==> config.mk <==
export PLATFORM = ihp-sg13g2
export DESIGN_NAME = usqr_iter
export DESIGN_NICKNAME = d
export VERILOG_FILES = /design/src/rtl/usqr_iter.sv
export SDC_FILE = /design/constraint.sdc
export NUM_CORES = 1
export LEC_CHECK = 0
export BUFFER_PORTS_ARGS = -buffer_cell sg13g2_buf_2
export CORE_MARGIN = 24
export CORE_UTILIZATION = 45
export CTS_CLUSTER_DIAMETER = 30
export DETAILED_ROUTE_END_ITERATION = 10
export PLACE_DENSITY = 0.66
export SLEW_MARGIN = 40
export SYNTH_ARGS = -nofsm -noshare
export SYNTH_HDL_FRONTEND = slang
export SYNTH_SLANG_ARGS = --single-unit
==> constraint.sdc <==
create_clock -name clk -period 5.25 [get_ports clk]
set_clock_uncertainty 0.1 [all_clocks]
set_input_delay 0.7875 -clock clk [delete_from_list [all_inputs] [get_ports clk]]
set_output_delay 0.7875 -clock clk [all_outputs]
set_load 0.01 [all_outputs]
==> src/rtl/usqr_iter.sv <==
// Iterative unsigned fixed-point squarer with valid/ready handshake.
// Consumes BPC multiplier bits per cycle; optional round-half-up and saturation.
module usqr_iter #(
    parameter int WIDTH = 32,
    parameter int SCALE = 16,
    parameter int BPC   = 1,
    parameter int ROUND = 0,
    parameter int SAT   = 1,
    parameter int TAGW  = 4
) (
    input  logic             clk,
    input  logic             reset,
    input  logic             in_valid,
    output logic             in_ready,
    input  logic [WIDTH-1:0] a,
    input  logic [TAGW-1:0]  in_tag,
    output logic             out_valid,
    input  logic             out_ready,
    output logic [WIDTH-1:0] f,
    output logic [TAGW-1:0]  out_tag,
    output logic             ovf
);

    localparam int ITER = WIDTH / BPC;
    localparam int CW   = $clog2(ITER + 1);
    localparam int SW   = $clog2(2 * WIDTH + 1);
    localparam int RSH  = (SCALE > 0) ? SCALE - 1 : 0;
    localparam logic [2*WIDTH:0] RND =
        (ROUND != 0 && SCALE > 0) ? ((2*WIDTH+1)'(1) << RSH) : '0;

    generate
        if (WIDTH % BPC != 0) begin : g_bad_bpc
            $error("usqr_iter: WIDTH must be a multiple of BPC");
        end
    endgenerate

    typedef enum logic [1:0] {S_IDLE, S_CALC, S_DONE} state_t;

    state_t              r_state;
    logic [WIDTH-1:0]    r_mcand;
    logic [WIDTH-1:0]    r_mplier;
    logic [2*WIDTH-1:0]  r_acc;
    logic [CW-1:0]       r_count;
    logic [TAGW-1:0]     r_tag;
    logic [WIDTH-1:0]    r_f;
    logic                r_ovf;
    logic [TAGW-1:0]     r_out_tag;
    logic                r_out_valid;
    logic                r_in_ready;

    logic [CW-1:0]       w_step;
    logic [SW-1:0]       w_shamt;
    logic [2*WIDTH-1:0]  w_pp;
    logic [2*WIDTH-1:0]  w_pp_sh;
    logic [2*WIDTH-1:0]  w_fin;
    logic [2*WIDTH:0]    w_rnd;
    logic [2*WIDTH:0]    w_r;
    logic                w_ovf;
    logic [WIDTH-1:0]    w_f;

    // Partial product of the multiplicand with the next BPC multiplier bits,
    // placed at the bit position of the digit being consumed this cycle.
    assign w_step  = CW'(ITER) - r_count;
    assign w_shamt = SW'(w_step * BPC);
    assign w_pp    = {{WIDTH{1'b0}}, r_mcand} *
                     {{(2*WIDTH-BPC){1'b0}}, r_mplier[BPC-1:0]};
    assign w_pp_sh = w_pp << w_shamt;
    assign w_fin   = r_acc + w_pp_sh;

    // One extra bit so the rounding carry is never lost before the overflow test.
    assign w_rnd = {1'b0, w_fin} + RND;
    assign w_r   = w_rnd >> SCALE;
    assign w_ovf = |w_r[2*WIDTH:WIDTH];
    assign w_f   = (w_ovf && SAT != 0) ? {WIDTH{1'b1}} : w_r[WIDTH-1:0];

    always_ff @(posedge clk or posedge reset) begin
        if (reset) begin
            r_state     <= S_IDLE;
            r_mcand     <= '0;
            r_mplier    <= '0;
            r_acc       <= '0;
            r_count     <= '0;
            r_tag       <= '0;
            r_f         <= '0;
            r_ovf       <= 1'b0;
            r_out_tag   <= '0;
            r_out_valid <= 1'b0;
            r_in_ready  <= 1'b1;
        end else begin
            case (r_state)
                S_IDLE: begin
                    if (in_valid) begin
                        r_mcand    <= a;
                        r_mplier   <= a;
                        r_tag      <= in_tag;
                        r_acc      <= '0;
                        r_count    <= CW'(ITER);
                        r_in_ready <= 1'b0;
                        r_state    <= S_CALC;
                    end
                end
                S_CALC: begin
                    r_acc    <= w_fin;
                    r_mplier <= r_mplier >> BPC;
                    r_count  <= r_count - CW'(1);
                    if (r_count == CW'(1)) begin
                        r_f         <= w_f;
                        r_ovf       <= w_ovf;
                        r_out_tag   <= r_tag;
                        r_out_valid <= 1'b1;
                        r_state     <= S_DONE;
                    end
                end
                S_DONE: begin
                    // Result held until the consumer takes it; in_valid is ignored here.
                    if (out_ready) begin
                        r_out_valid <= 1'b0;
                        r_in_ready  <= 1'b1;
                        r_state     <= S_IDLE;
                    end
                end
                default: begin
                    r_out_valid <= 1'b0;
                    r_in_ready  <= 1'b1;
                    r_state     <= S_IDLE;
                end
            endcase
        end
    end

    assign in_ready  = r_in_ready;
    assign out_valid = r_out_valid;
    assign f         = r_f;
    assign ovf       = r_ovf;
    assign out_tag   = r_out_tag;

endmodule

==> Word-level counts from Yosys, hierarchy flattened <==
Cells that the tools add are included.
{ "op_classes": {"n_eq_ne": 6, "mux": 17, "bitwise": 2, "add_sub_neg": 3, "reduce_logical": 9, "n_mul": 1, "n_shift": 1} }
{ "ops": {"columns": ["op", "count"], "rows": [
  ["$pmux 64 s2", 1],
  ["$add 64x64->64", 1],
  ["$mux 32", 2],
  ["$mux 64", 1],
  ["$pmux 32 s2", 1],
  ["$shl 33x6->64", 1],
  ["$mul 32x1->33", 1],
  ["$reduce_or 16->1", 1],
  ["$pmux 6 s2", 1],
  ["$reduce_and 3->1", 3],
  ["$eq 6x1->1 const B", 1],
  ["$mux 2", 3],
  ["$mux 6", 1],
  ["$ne 2x2->1 const B", 3],
  ["$pmux 1 s3", 2],
  ["$pmux 2 s3", 1],
  ["$reduce_and 2->1", 3],
  ["$sub 6x1->6 const B", 1],
  ["$sub 6x6->6 const A", 1],
  ["$mux 1", 4],
  ["$eq 2x1->1 const B", 1],
  ["$eq 2x2->1 const B", 1],
  ["$logic_not 2->1", 1],
  ["$not 1->1", 2],
  ["$reduce_bool 2->1", 1]
]} }
{ "totals": {"elab_cells": 50, "out_inout_bits": 39, "reg_bits": 179} }

==> Depth between registers and ports, before layout <==
Gate-level depths: netlist (run 1).
{ "logic_depth": {"word_depth": 5, "ltp_mapped": 36} }

==> Least setup slack after synthesis (run 1) <==
OpenSTA, ideal clock, no wires.
{ "synth_timing": {"kind": "reg2reg", "startpoint": "reg r_count[2]", "endpoint": "reg r_f[12] (netlist: f[12])", "synth_period_minus_slack_ns": 3.910, "path_buffers": 13, "required_ns": 5.024, "path_slack_ns": 1.340, "path_stages_with_launch": 37, "arrival_ns": 3.685, "cell_sequence": "dfrbpq_1 -> buf_16 -> buf_16 -> and2_1 -> buf_4 -> nor4_2 -> buf_4 -> a221oi_1 -> a221oi_1 -> buf_4 -> and2_1 -> buf_8 -> xor2_1 -> nand3_1 -> buf_2 -> nand2b_1 -> or4_1 -> a21o_1 -> a21oi_2 -> a21o_1 -> buf_8 -> a21o_2 -> buf_8 -> a221oi_1 -> or2_1 -> buf_8 -> nand2b_1 -> o21ai_1 -> buf_4 -> a21o_1 -> o21ai_1 -> nor4_2 -> a21o_1 -> and3_2 -> buf_16 -> buf_16 -> a21oi_2"} }
{ "synth_between": {"elab_chain_cells": 5} }
{ "synth_lines": {"columns": ["item", "line", "rtl"], "rows": [
  ["start, declared", "43", "logic [CW-1:0] r_count;"],
  ["start signal, assigned", "97", "r_count <= CW'(ITER);"],
  ["start signal, assigned", "105", "r_count <= r_count - CW'(1);"],
  ["$sub 6x6->6", "63", "assign w_step = CW'(ITER) - r_count;"],
  ["$shl 33x6->64", "67", "assign w_pp_sh = w_pp << w_shamt;"],
  ["$add 64x64->64", "68", "assign w_fin = r_acc + w_pp_sh;"],
  ["$reduce_or 16->1", "73", "assign w_ovf = |w_r[2*WIDTH:WIDTH];"],
  ["$mux 32", "74", "assign w_f = (w_ovf && SAT != 0) ? {WIDTH{1'b1}} : w_r[WIDTH-1:0];"],
  ["end signal, assigned", "107", "r_f <= w_f;"],
  ["end, declared", "45", "logic [WIDTH-1:0] r_f;"]
]} }
Several ways; a longest one is shown, not always the timed one.
A chain may end at the register's enable or synchronous reset.

==> Worst setup path in the final report (run 1) <==
{ "layout_timing": {"startpoint": "reg r_mplier[0]", "endpoint": "reg r_f[12] (netlist: f[12])"} }
{ "layout_between": {"elab_chain_cells": 5} }
{ "layout_lines": {"columns": ["item", "line", "rtl"], "rows": [
  ["start, declared", "41", "logic [WIDTH-1:0] r_mplier;"],
  ["start signal, assigned", "104", "r_mplier <= r_mplier >> BPC;"],
  ["$mul 32x1->33 (*)", "65", "assign w_pp = {{WIDTH{1'b0}}, r_mcand} *"],
  ["$shl 33x6->64 (*)", "67", null],
  ["$add 64x64->64 (*)", "68", null],
  ["$reduce_or 16->1", "73", null],
  ["$mux 32 (*)", "74", null]
]} }
Mark *: on every way between the ends. The rest lies on a longest branch, timed or not.

==> results of run 1 <==
layout make-up:
type	count	area, um^2
clock buffers	49	1500
flip-flops and latches	179	8770
fillers	4090	36000
repair buffers	294	2300
inverters	83	464
multi-input cells	1649	17700
clock inverters	13	70.8
stage by stage:
step / setup WS (ns) / area (um^2) / hold slack, ns / utilization / power, W
3_3_place_gp: 0.472 / 29200 / 0.172 / 0.437 / 0.00829
2_1_floorplan: 1.11 / 30600 / 0.162 / - / 0.00758
3_5_place_dp: 0.331 / 29200 / 0.177 / 0.437 / 0.00841
5_1_grt: 0.00936 / 30900 / 0.203 / 0.461 / 0.0105
6_report: 0.266 / 30900 / 0.185 / 0.461 / 0.00994
4_1_cts: 0.285 / 30800 / 0.185 / 0.460 / 0.00979
logic make-up after synthesis:
logic type,Yosys count,share of synthesized area
muxes,116,0.0885
xor gates and xnor gates,112,0.0532
and+or+nand+nor,834,0.241
buffers and inverters,395,0.133
AOI/OAI and AO/OA,587,0.198
DFF,179,0.287
flip-flops by register name, indices dropped and copies added, names as in the netlist:
| signal | flops |
|---|---|
| in_ready | 1 |
| r_tag | 4 |
| r_acc | 64 |
| r_state | 2 |
| out_valid | 1 |
| f | 32 |
| out_tag | 4 |
| r_count | 6 |
| r_mplier | 32 |
| r_mcand | 32 |
| ovf | 1 |
report_power, final:
part,switching (W),internal (W)
registers,0.000372,0.00271
logic,0.00333,0.00217
clock network,0.000453,0.000913
total,0.00415,0.00578
synth_stat cells (all sizes together), types with 30 or more instances:
cell    instances
a221oi         36
mux4           30
inv            83
a22oi          68
a21oi         175
mux2           86
nand3          78
nor3           38
or2            36
nor2          149
xnor2          82
nand2b         34
nor2b          31
buf           310
a21o           56
xor2           30
and2           89
o21ai         252
nand2         261
dfrbpq        179
critical path: stages, from the launching register on:
cell and delay (ns):
dfrbpq_1 0.32, buf_1 0.22, nor2b_1 0.31, a22oi_1 0.40, mux2_1 0.28, buf_2 0.16
a21oi_1 0.25, nand2_1 0.16, nor2_1 0.09, a21oi_1 0.08, o21ai_1 0.14, a21oi_1 0.12
a21o_1 0.16, a21oi_2 0.11, a21o_1 0.20, nand3b_1 0.11, and3_2 0.15, o21ai_1 0.18
xor2_1 0.20, mux2_1 0.14, a21o_1 0.11, nand3_1 0.11, nor4_2 0.16, and3_2 0.28
buf_1 0.20, a21oi_2 0.08
worst max path at each step:
stage                 from  slack, ns     to
2_1_floorplan        reset       1.11   f[0]
3_3_place_gp   r_mplier[0]       0.47  f[15]
3_5_place_dp   r_mplier[0]       0.33  f[12]
4_1_cts         r_count[1]       0.29  f[12]
5_1_grt         r_count[1]      0.009  f[12]
6_report       r_mplier[0]       0.27  f[12]
layer usage:
metal / track usage / share of wire / vias up
Metal2: 0.212 / 0.45 / 7341
Metal1: - / - / 7826
Metal4: 0.00792 / 0.072 / 42
Metal5: 0.000471 / 0.0061 / -
Metal3: 0.160 / 0.47 / 747
timing repair:
action                     in CTS  in global routing
gates resized for setup         0                  2
setup endpoints to repair       0                 31
setup buffers                   0                 10
==> results.py, run 1 <==
metrics = {
    "status": {
        "outcome": "finished with violations",
        "violations": "fanout limit",
    },
    "synth": {
        "dominantRegCellSynth": "dfrbpq_1",
        "synthTopCellsByArea": "dfrbpq_1, o21ai_1, nand2_1",
        "ys_ff_latch": 179,
        "syn_inst": 2223,
        "yosys_warnings": 1,
        "syn_nets": 2263,
        "postSynthAreaPerCell_um2": 13.7,
        "synth_area_mm2": 0.0306,
        "yosysSeqAreaShare": 0.287,
        "synth.distinct_cells": 45,
        "synth_top_cell_by_area": "dfrbpq_1",
        "synth_top_cell_area_share": 0.287,
    },
    "detailed_routing": {
        "drtIter0Drc": 1219,
        "routed_wl_mm": 69.1,
        "ant_nets": 0,
        "wl_per_cell_um": 30.5,
        "drc_errors": 0,
        "wl_metal2_mm": 31.2,
        "vias": 16000,
        "detail_route.vias_per_cell": 7.04,
        "metal4_length_mm": 4.96,
        "dr_wl_metal3_mm": 32.5,
        "drt-pass1-iter-count": 5,
    },
    "setup_path": {
        "r2r_start": "r_mplier[0]",
        "end_kind": "flip-flop",
        "worst_ep_required_time_ns": 5.41,
        "rr_endpoint": "f[12]",
        "reg2reg_setup_slack_ns": 0.27,
        "reg2reg_depth": 25,
        "startpoint_type": "flip-flop",
        "cp_max_fo": 8,
        "path_class": "flip-flop to flip-flop",
        "crit_arrival_ns": 5.14,
    },
    "placed_design": {
        "place_hpwl_mm": 56.4,
        "placed_cells": 2195,
        "globalplace.congestion": 0.614,
        "port_buffers": 78,
    },
    "floorplan": {
        "initial_core_util": 0.457,
        "io_pins": 79,
        "die_h_um": 309,
        "std_cell_rows": 68,
        "die-area_mm2": 0.0952,
        "design.core.area_mm2": 0.0669,
        "nWellTaps": 0,
        "die_x_um": 309,
    },
    "global_routing": {
        "grt_pass1_wl_mm": 106,
        "grt_max_degree": 17,
        "antenna_found_initial": 0,
        "grtUsageTotal": 0.0939,
        "gr-total-overflow": 0,
        "grt_pass1_vias": 15400,
    },
    "cells_and_area": {
        "final_common_cell": "nand2_1",
        "finalNetCount": 2296,
        "antenna_cells": 0,
        "stdcell_count": 2267,
        "syn_to_final_growth_pct": 0.962,
        "drive_gt1_frac": 0.0953,
        "most-common-layout-cells": "nand2_1, o21ai_1, buf_1",
    },
    "sta": {
        "finalMaxSlewViolations": 0,
        "period_share": 0.949,
        "rsz0062_at_grt": "no",
        "finalHoldViolCount": 0,
        "slew_headroom": 0.796,
        "setup_violations": 0,
        "drv_fanout": 1,
        "post-route-min-period_ns": 4.98,
        "tightest_slew_ns": 0.511,
        "fin_tns_setup_ns": 0,
        "fmax_mhz": 201,
    },
    "power": {
        "vdd_drop_max_mv": 7.47,
        "powerDensity_mw_per_mm2": 322,
        "p_leak_nw": 2400,
    },
    "clock_network": {
        "path_clk_slew_ns": 0.03,
        "cts-root-buf": "buf_8",
        "tritoncts": "built",
        "ctsHoldBuffers": 0,
        "clk_latency_ns": 0.40,
        "cts.sinks": 179,
        "htreeDepth": 5,
        "cts_buffer_depth": 3,
        "cts_made_buffers": 49,
    },
    "worst_hold_path": {
        "worstHoldStart": "r_mplier[19]",
        "hp-class": "flip-flop to flip-flop",
        "whs_endpoint": "r_mplier[19]",
        "whs_path_depth": 2,
    },
    "run": {
        "maxCapViolations": 0,
    },
}
No activity file was read; power rests on OpenSTA's default activity.
==> run 2: changes to the inputs <==
- RECOVER_POWER: default -> 25
==> results.py, run 2 (synthesis results as in run 1) <==
metrics = {
    "cells_and_area": {
        "regMostFlops": "r_acc",
        "finalNetCount": 2296,
        "fin_area_mm2": 0.0308,
        "final_common_cell": "nand2_1",
        "antenna_cells": 0,
        "multi_input_area_mm2": 0.0177,
        "most-common-layout-cells": "nand2_1, o21ai_1, buf_1",
        "fillers": 4091,
        "syn_to_final_growth_pct": 0.903,
        "stdcell_count": 2267,
        "largest_reg_flops": 64,
        "drive_gt1_frac": 0.0918,
        "area.sequential_mm2": 0.00877,
    },
    "sta": {
        "period_share": 0.948,
        "post-route-min-period_ns": 4.98,
        "finalMaxSlewViolations": 0,
        "setup_violations": 0,
        "rsz0062_at_grt": "no",
        "slew_headroom": 0.800,
        "tightest_slew_ns": 0.501,
        "finalHoldViolCount": 0,
        "fin_tns_setup_ns": 0,
        "fmax_mhz": 201,
        "drv_fanout": 1,
    },
    "global_routing": {
        "grt_pass1_vias": 15400,
        "antenna_found_initial": 0,
        "grt_max_degree": 17,
        "grtUsageTotal": 0.0939,
        "grt_pass1_wl_mm": 106,
        "gr-total-overflow": 0,
    },
    "detailed_routing": {
        "vias": 15900,
        "dr_wl_metal3_mm": 32.5,
        "metal4_length_mm": 5.25,
        "drtIter0Drc": 1267,
        "routed_wl_mm": 69.1,
        "detail_route.vias_per_cell": 7.02,
        "ant_nets": 0,
        "wl_per_cell_um": 30.5,
        "drc_errors": 0,
        "drt-pass1-iter-count": 5,
        "wl_metal2_mm": 31.0,
    },
    "setup_path": {
        "critical_path.top_delay_family": "compound AO/OA/AOI/OAI gates",
        "worst_ep_required_time_ns": 5.41,
        "slowest_delay_ns": 0.40,
        "cpMaxStageDelayCell": "a22oi_1",
        "critPathBufInv": 3,
        "crit_arrival_ns": 5.13,
        "end_kind": "flip-flop",
        "cp_max_fo": 8,
        "path_class": "flip-flop to flip-flop",
        "startpoint_type": "flip-flop",
    },
    "placed_design": {
        "placed_area_mm2": 0.0292,
        "globalplace.congestion": 0.614,
        "placed_cells": 2195,
        "place_hpwl_mm": 56.4,
        "port_buffers": 78,
    },
    "clock_network": {
        "ctsHoldBuffers": 0,
        "clk_latency_ns": 0.39,
        "cts_buffer_depth": 3,
        "cts.sinks": 179,
        "cts-root-buf": "buf_8",
        "path_clk_slew_ns": 0.03,
        "htreeDepth": 5,
        "cts_made_buffers": 49,
        "tritoncts": "built",
    },
    "worst_hold_path": {
        "hp-class": "flip-flop to flip-flop",
    },
    "floorplan": {
        "initial_core_util": 0.457,
        "nWellTaps": 0,
        "die_x_um": 309,
        "die-area_mm2": 0.0952,
        "die_h_um": 309,
        "design.core.area_mm2": 0.0669,
        "io_pins": 79,
        "std_cell_rows": 68,
    },
    "status": {
        "violations": "fanout limit",
        "outcome": "finished with violations",
    },
    "power": {
        "vdd_drop_max_mv": 7.46,
        "total_power_w": 0.00993,
        "powerDensity_mw_per_mm2": 322,
        "p_leak_nw": 2400,
    },
    "run": {
        "maxCapViolations": 0,
    },
}
==> run 2: cell count changes in the layout (fill, tap and decap cells not counted) <==
cell | previous run | this run
buf_1 | 202 | 209
inv_1 | 91 | 92
inv_4 | 1 | 0
buf_2 | 92 | 85
==> run 2: tightest hold or removal path: stages, from the launching register on <==
cell	delay (ns)
dfrbpq_1	0.17
nand2_1	0.04
o21ai_1	0.04
==> run 2: final cells by class <==
class	instances	area share
multi-input combinational	1649	0.575
sequential	179	0.284
timing repair buffer	294	0.0742
clock buffer	49	0.0488
inverter	83	0.0149
clock inverter	13	0.00230
==> run 2: power breakdown <==
| group | switching [W] | internal (W) | total (W) |
|---|---|---|---|
| combinational | 0.00333 | 0.00216 | 0.00549 |
| sequential | 0.000370 | 0.00271 | 0.00308 |
| clock | 0.000452 | 0.000913 | 0.00137 |
| total | 0.00415 | 0.00578 | 0.00993 |
==> run 2: per-stage QoR <==
stage	hold WS, ns	setup slack [ns]	utilization
after global placement	0.172	0.472	0.437
after floorplan	0.162	1.11	-
final	0.186	0.273	0.461
after detailed placement	0.177	0.331	0.437
after global routing	0.203	0.00936	0.461
after CTS	0.185	0.285	0.460
==> run 2: worst paths after layout <==
check,cells past startpoint,endpoint,startpoint,slack [ns]
worst max-delay path,25,f[13],r_mplier[0],0.27
worst min-delay path,2,r_mplier[30],r_mplier[30],0.19
worst max register to register,25,f[13],r_mplier[0],0.27
worst min register to register,2,r_mplier[30],r_mplier[30],0.19
max in group asynchronous,6,r_acc[11],reset,3.30
min in group asynchronous,2,r_acc[37],reset,0.68
==> run 2: repair_timing <==
item                                    CTS  global route
setup buffers                             0            10
resized for setup                         0             2
endpoints found under the setup margin    0            31
==> run 2: routing by layer <==
layer | GRT usage | share of wire
Metal2 | 0.212 | 0.45
Metal3 | 0.160 | 0.47
Metal4 | 0.00792 | 0.076
Metal5 | 0.000471 | 0.0054
==> run 3: changes to the inputs <==
- CORE_ASPECT_RATIO: default -> 0.5
==> results.py, run 3 (synthesis results as in run 1) <==
metrics = {
    "status": {
        "outcome": "finished with violations",
        "violations": "fanout limit",
    },
    "detailed_routing": {
        "ant_nets": 0,
        "wl_per_cell_um": 30.7,
        "drc_errors": 0,
        "drt-pass1-iter-count": 5,
        "drtIter0Drc": 1007,
        "routed_wl_mm": 69.7,
        "detail_route.vias_per_cell": 6.88,
        "vias": 15700,
    },
    "floorplan": {
        "nWellTaps": 0,
        "io_pins": 79,
        "design.core.area_mm2": 0.0668,
        "initial_core_util": 0.457,
        "die_x_um": 417,
        "die-area_mm2": 0.0967,
        "die_h_um": 232,
        "std_cell_rows": 48,
    },
    "sta": {
        "tightest_slew_ns": 0.551,
        "holdWs_ns": 0.179,
        "fmax_mhz": 202,
        "finalMaxSlewViolations": 0,
        "period_share": 0.941,
        "post-route-min-period_ns": 4.94,
        "rsz0062_at_grt": "no",
        "fin_tns_setup_ns": 0,
        "setup_violations": 0,
        "drv_fanout": 1,
        "slew_headroom": 0.780,
        "finalHoldViolCount": 0,
    },
    "worst_hold_path": {
        "worstHoldStart": "r_mplier[18]",
        "hp-class": "flip-flop to flip-flop",
    },
    "clock_network": {
        "cts_buffer_depth": 3,
        "path_clk_slew_ns": 0.02,
        "ctsResizeCount": 0,
        "tritoncts": "built",
        "cts-root-buf": "buf_16",
        "clk_latency_ns": 0.31,
        "cts.sinks": 179,
        "cts_made_buffers": 49,
        "htreeDepth": 5,
    },
    "setup_path": {
        "critical_path.top_delay_family": "compound AO/OA/AOI/OAI gates",
        "worst_ep_required_time_ns": 5.33,
        "end_kind": "flip-flop",
        "crit_top_cell": "a221oi_1",
        "r2r_start": "r_count[1]",
        "critPathBufInv": 5,
        "critPathLaunch": "r_count[1]",
        "path_class": "flip-flop to flip-flop",
        "crit_arrival_ns": 5.02,
        "cpMaxStageDelayCell": "a221oi_1",
        "cp_max_fo": 8,
        "slowest_delay_ns": 0.44,
        "startpoint_type": "flip-flop",
    },
    "cells_and_area": {
        "largest_reg_flops": 64,
        "regMostFlops": "r_acc",
        "final_util": 0.472,
        "area.sequential_mm2": 0.00877,
        "most-common-layout-cells": "nand2_1, o21ai_1, buf_1",
        "final_common_cell": "nand2_1",
        "drive_gt1_frac": 0.0765,
        "finalNetCount": 2304,
        "stdcell_count": 2275,
        "syn_to_final_growth_pct": 3.29,
        "multi_input_area_mm2": 0.0177,
        "antenna_cells": 0,
        "fillers": 4013,
    },
    "power": {
        "p_leak_nw": 2370,
        "powerDensity_mw_per_mm2": 329,
        "vdd_drop_max_mv": 10.5,
    },
    "placed_design": {
        "place_hpwl_mm": 56.3,
        "port_buffers": 78,
        "globalplace.congestion": 0.574,
        "placed_cells": 2201,
    },
    "global_routing": {
        "grt_pass1_vias": 15500,
        "grtUsageTotal": 0.0918,
        "gr-total-overflow": 0,
        "grt_max_degree": 17,
        "grt_pass1_wl_mm": 106,
        "antenna_found_initial": 0,
    },
    "run": {
        "maxCapViolations": 0,
    },
}
==> run 3: metal layers <==
metal,global-route usage,wire length [um],vias to the layer above
Metal1,-,-,7841
Metal2,0.203,32400,7237
Metal3,0.165,33600,556
Metal4,0.00247,3580,26
Metal5,0,236,-
==> run 3: final timing paths <==
kind	to	slack, ns	cells after the start
worst min-delay path	r_mplier[18]	0.18	2
max in group asynchronous	f[15]	3.15	6
worst max register to register	f[28]	0.31	26
worst max-delay path	f[28]	0.31	26
min in group asynchronous	r_mcand[22]	0.88	2
worst min register to register	r_mplier[18]	0.18	2
==> run 3: power by group <==
group / internal [W] / switching [W]
Sequential: 0.00271 / 0.000371
Clock: 0.00136 / 0.000539
Combinational: 0.00213 / 0.00328
==> run 3: layout make-up <==
type                       instances  share of cell area
multi-input combinational       1649               0.562
sequential                       179               0.278
timing repair buffer             302              0.0728
clock buffer                      49              0.0704
inverter                          83              0.0147
clock inverter                    13             0.00224
==> run 3: worst reg2reg max path: cells and delay by family (launching register included) <==
family	cells	stage delay, ns
compound gates	11	1.87
xor+xnor	1	0.11
buf+inv	5	0.89
flops	1	0.24
mux	2	0.50
simple gates	7	1.12
==> run 3: what timing repair did <==
item | in CTS | in global routing
setup endpoints to repair | 0 | 27
setup buffers | 0 | 12
endpoints found under the hold margin | 0 | 0
hold buffers | 0 | 0
==> run 3: metrics by stage <==
stage	setup WS [ns]	cell area [um^2]	total power [W]
after floorplan	1.11	30600	0.00758
after global routing	0.00183	31600	0.0110
after CTS	0.247	31500	0.0103
after global placement	0.425	29200	0.00831
after detailed placement	0.294	29200	0.00837
final	0.307	31600	0.0104
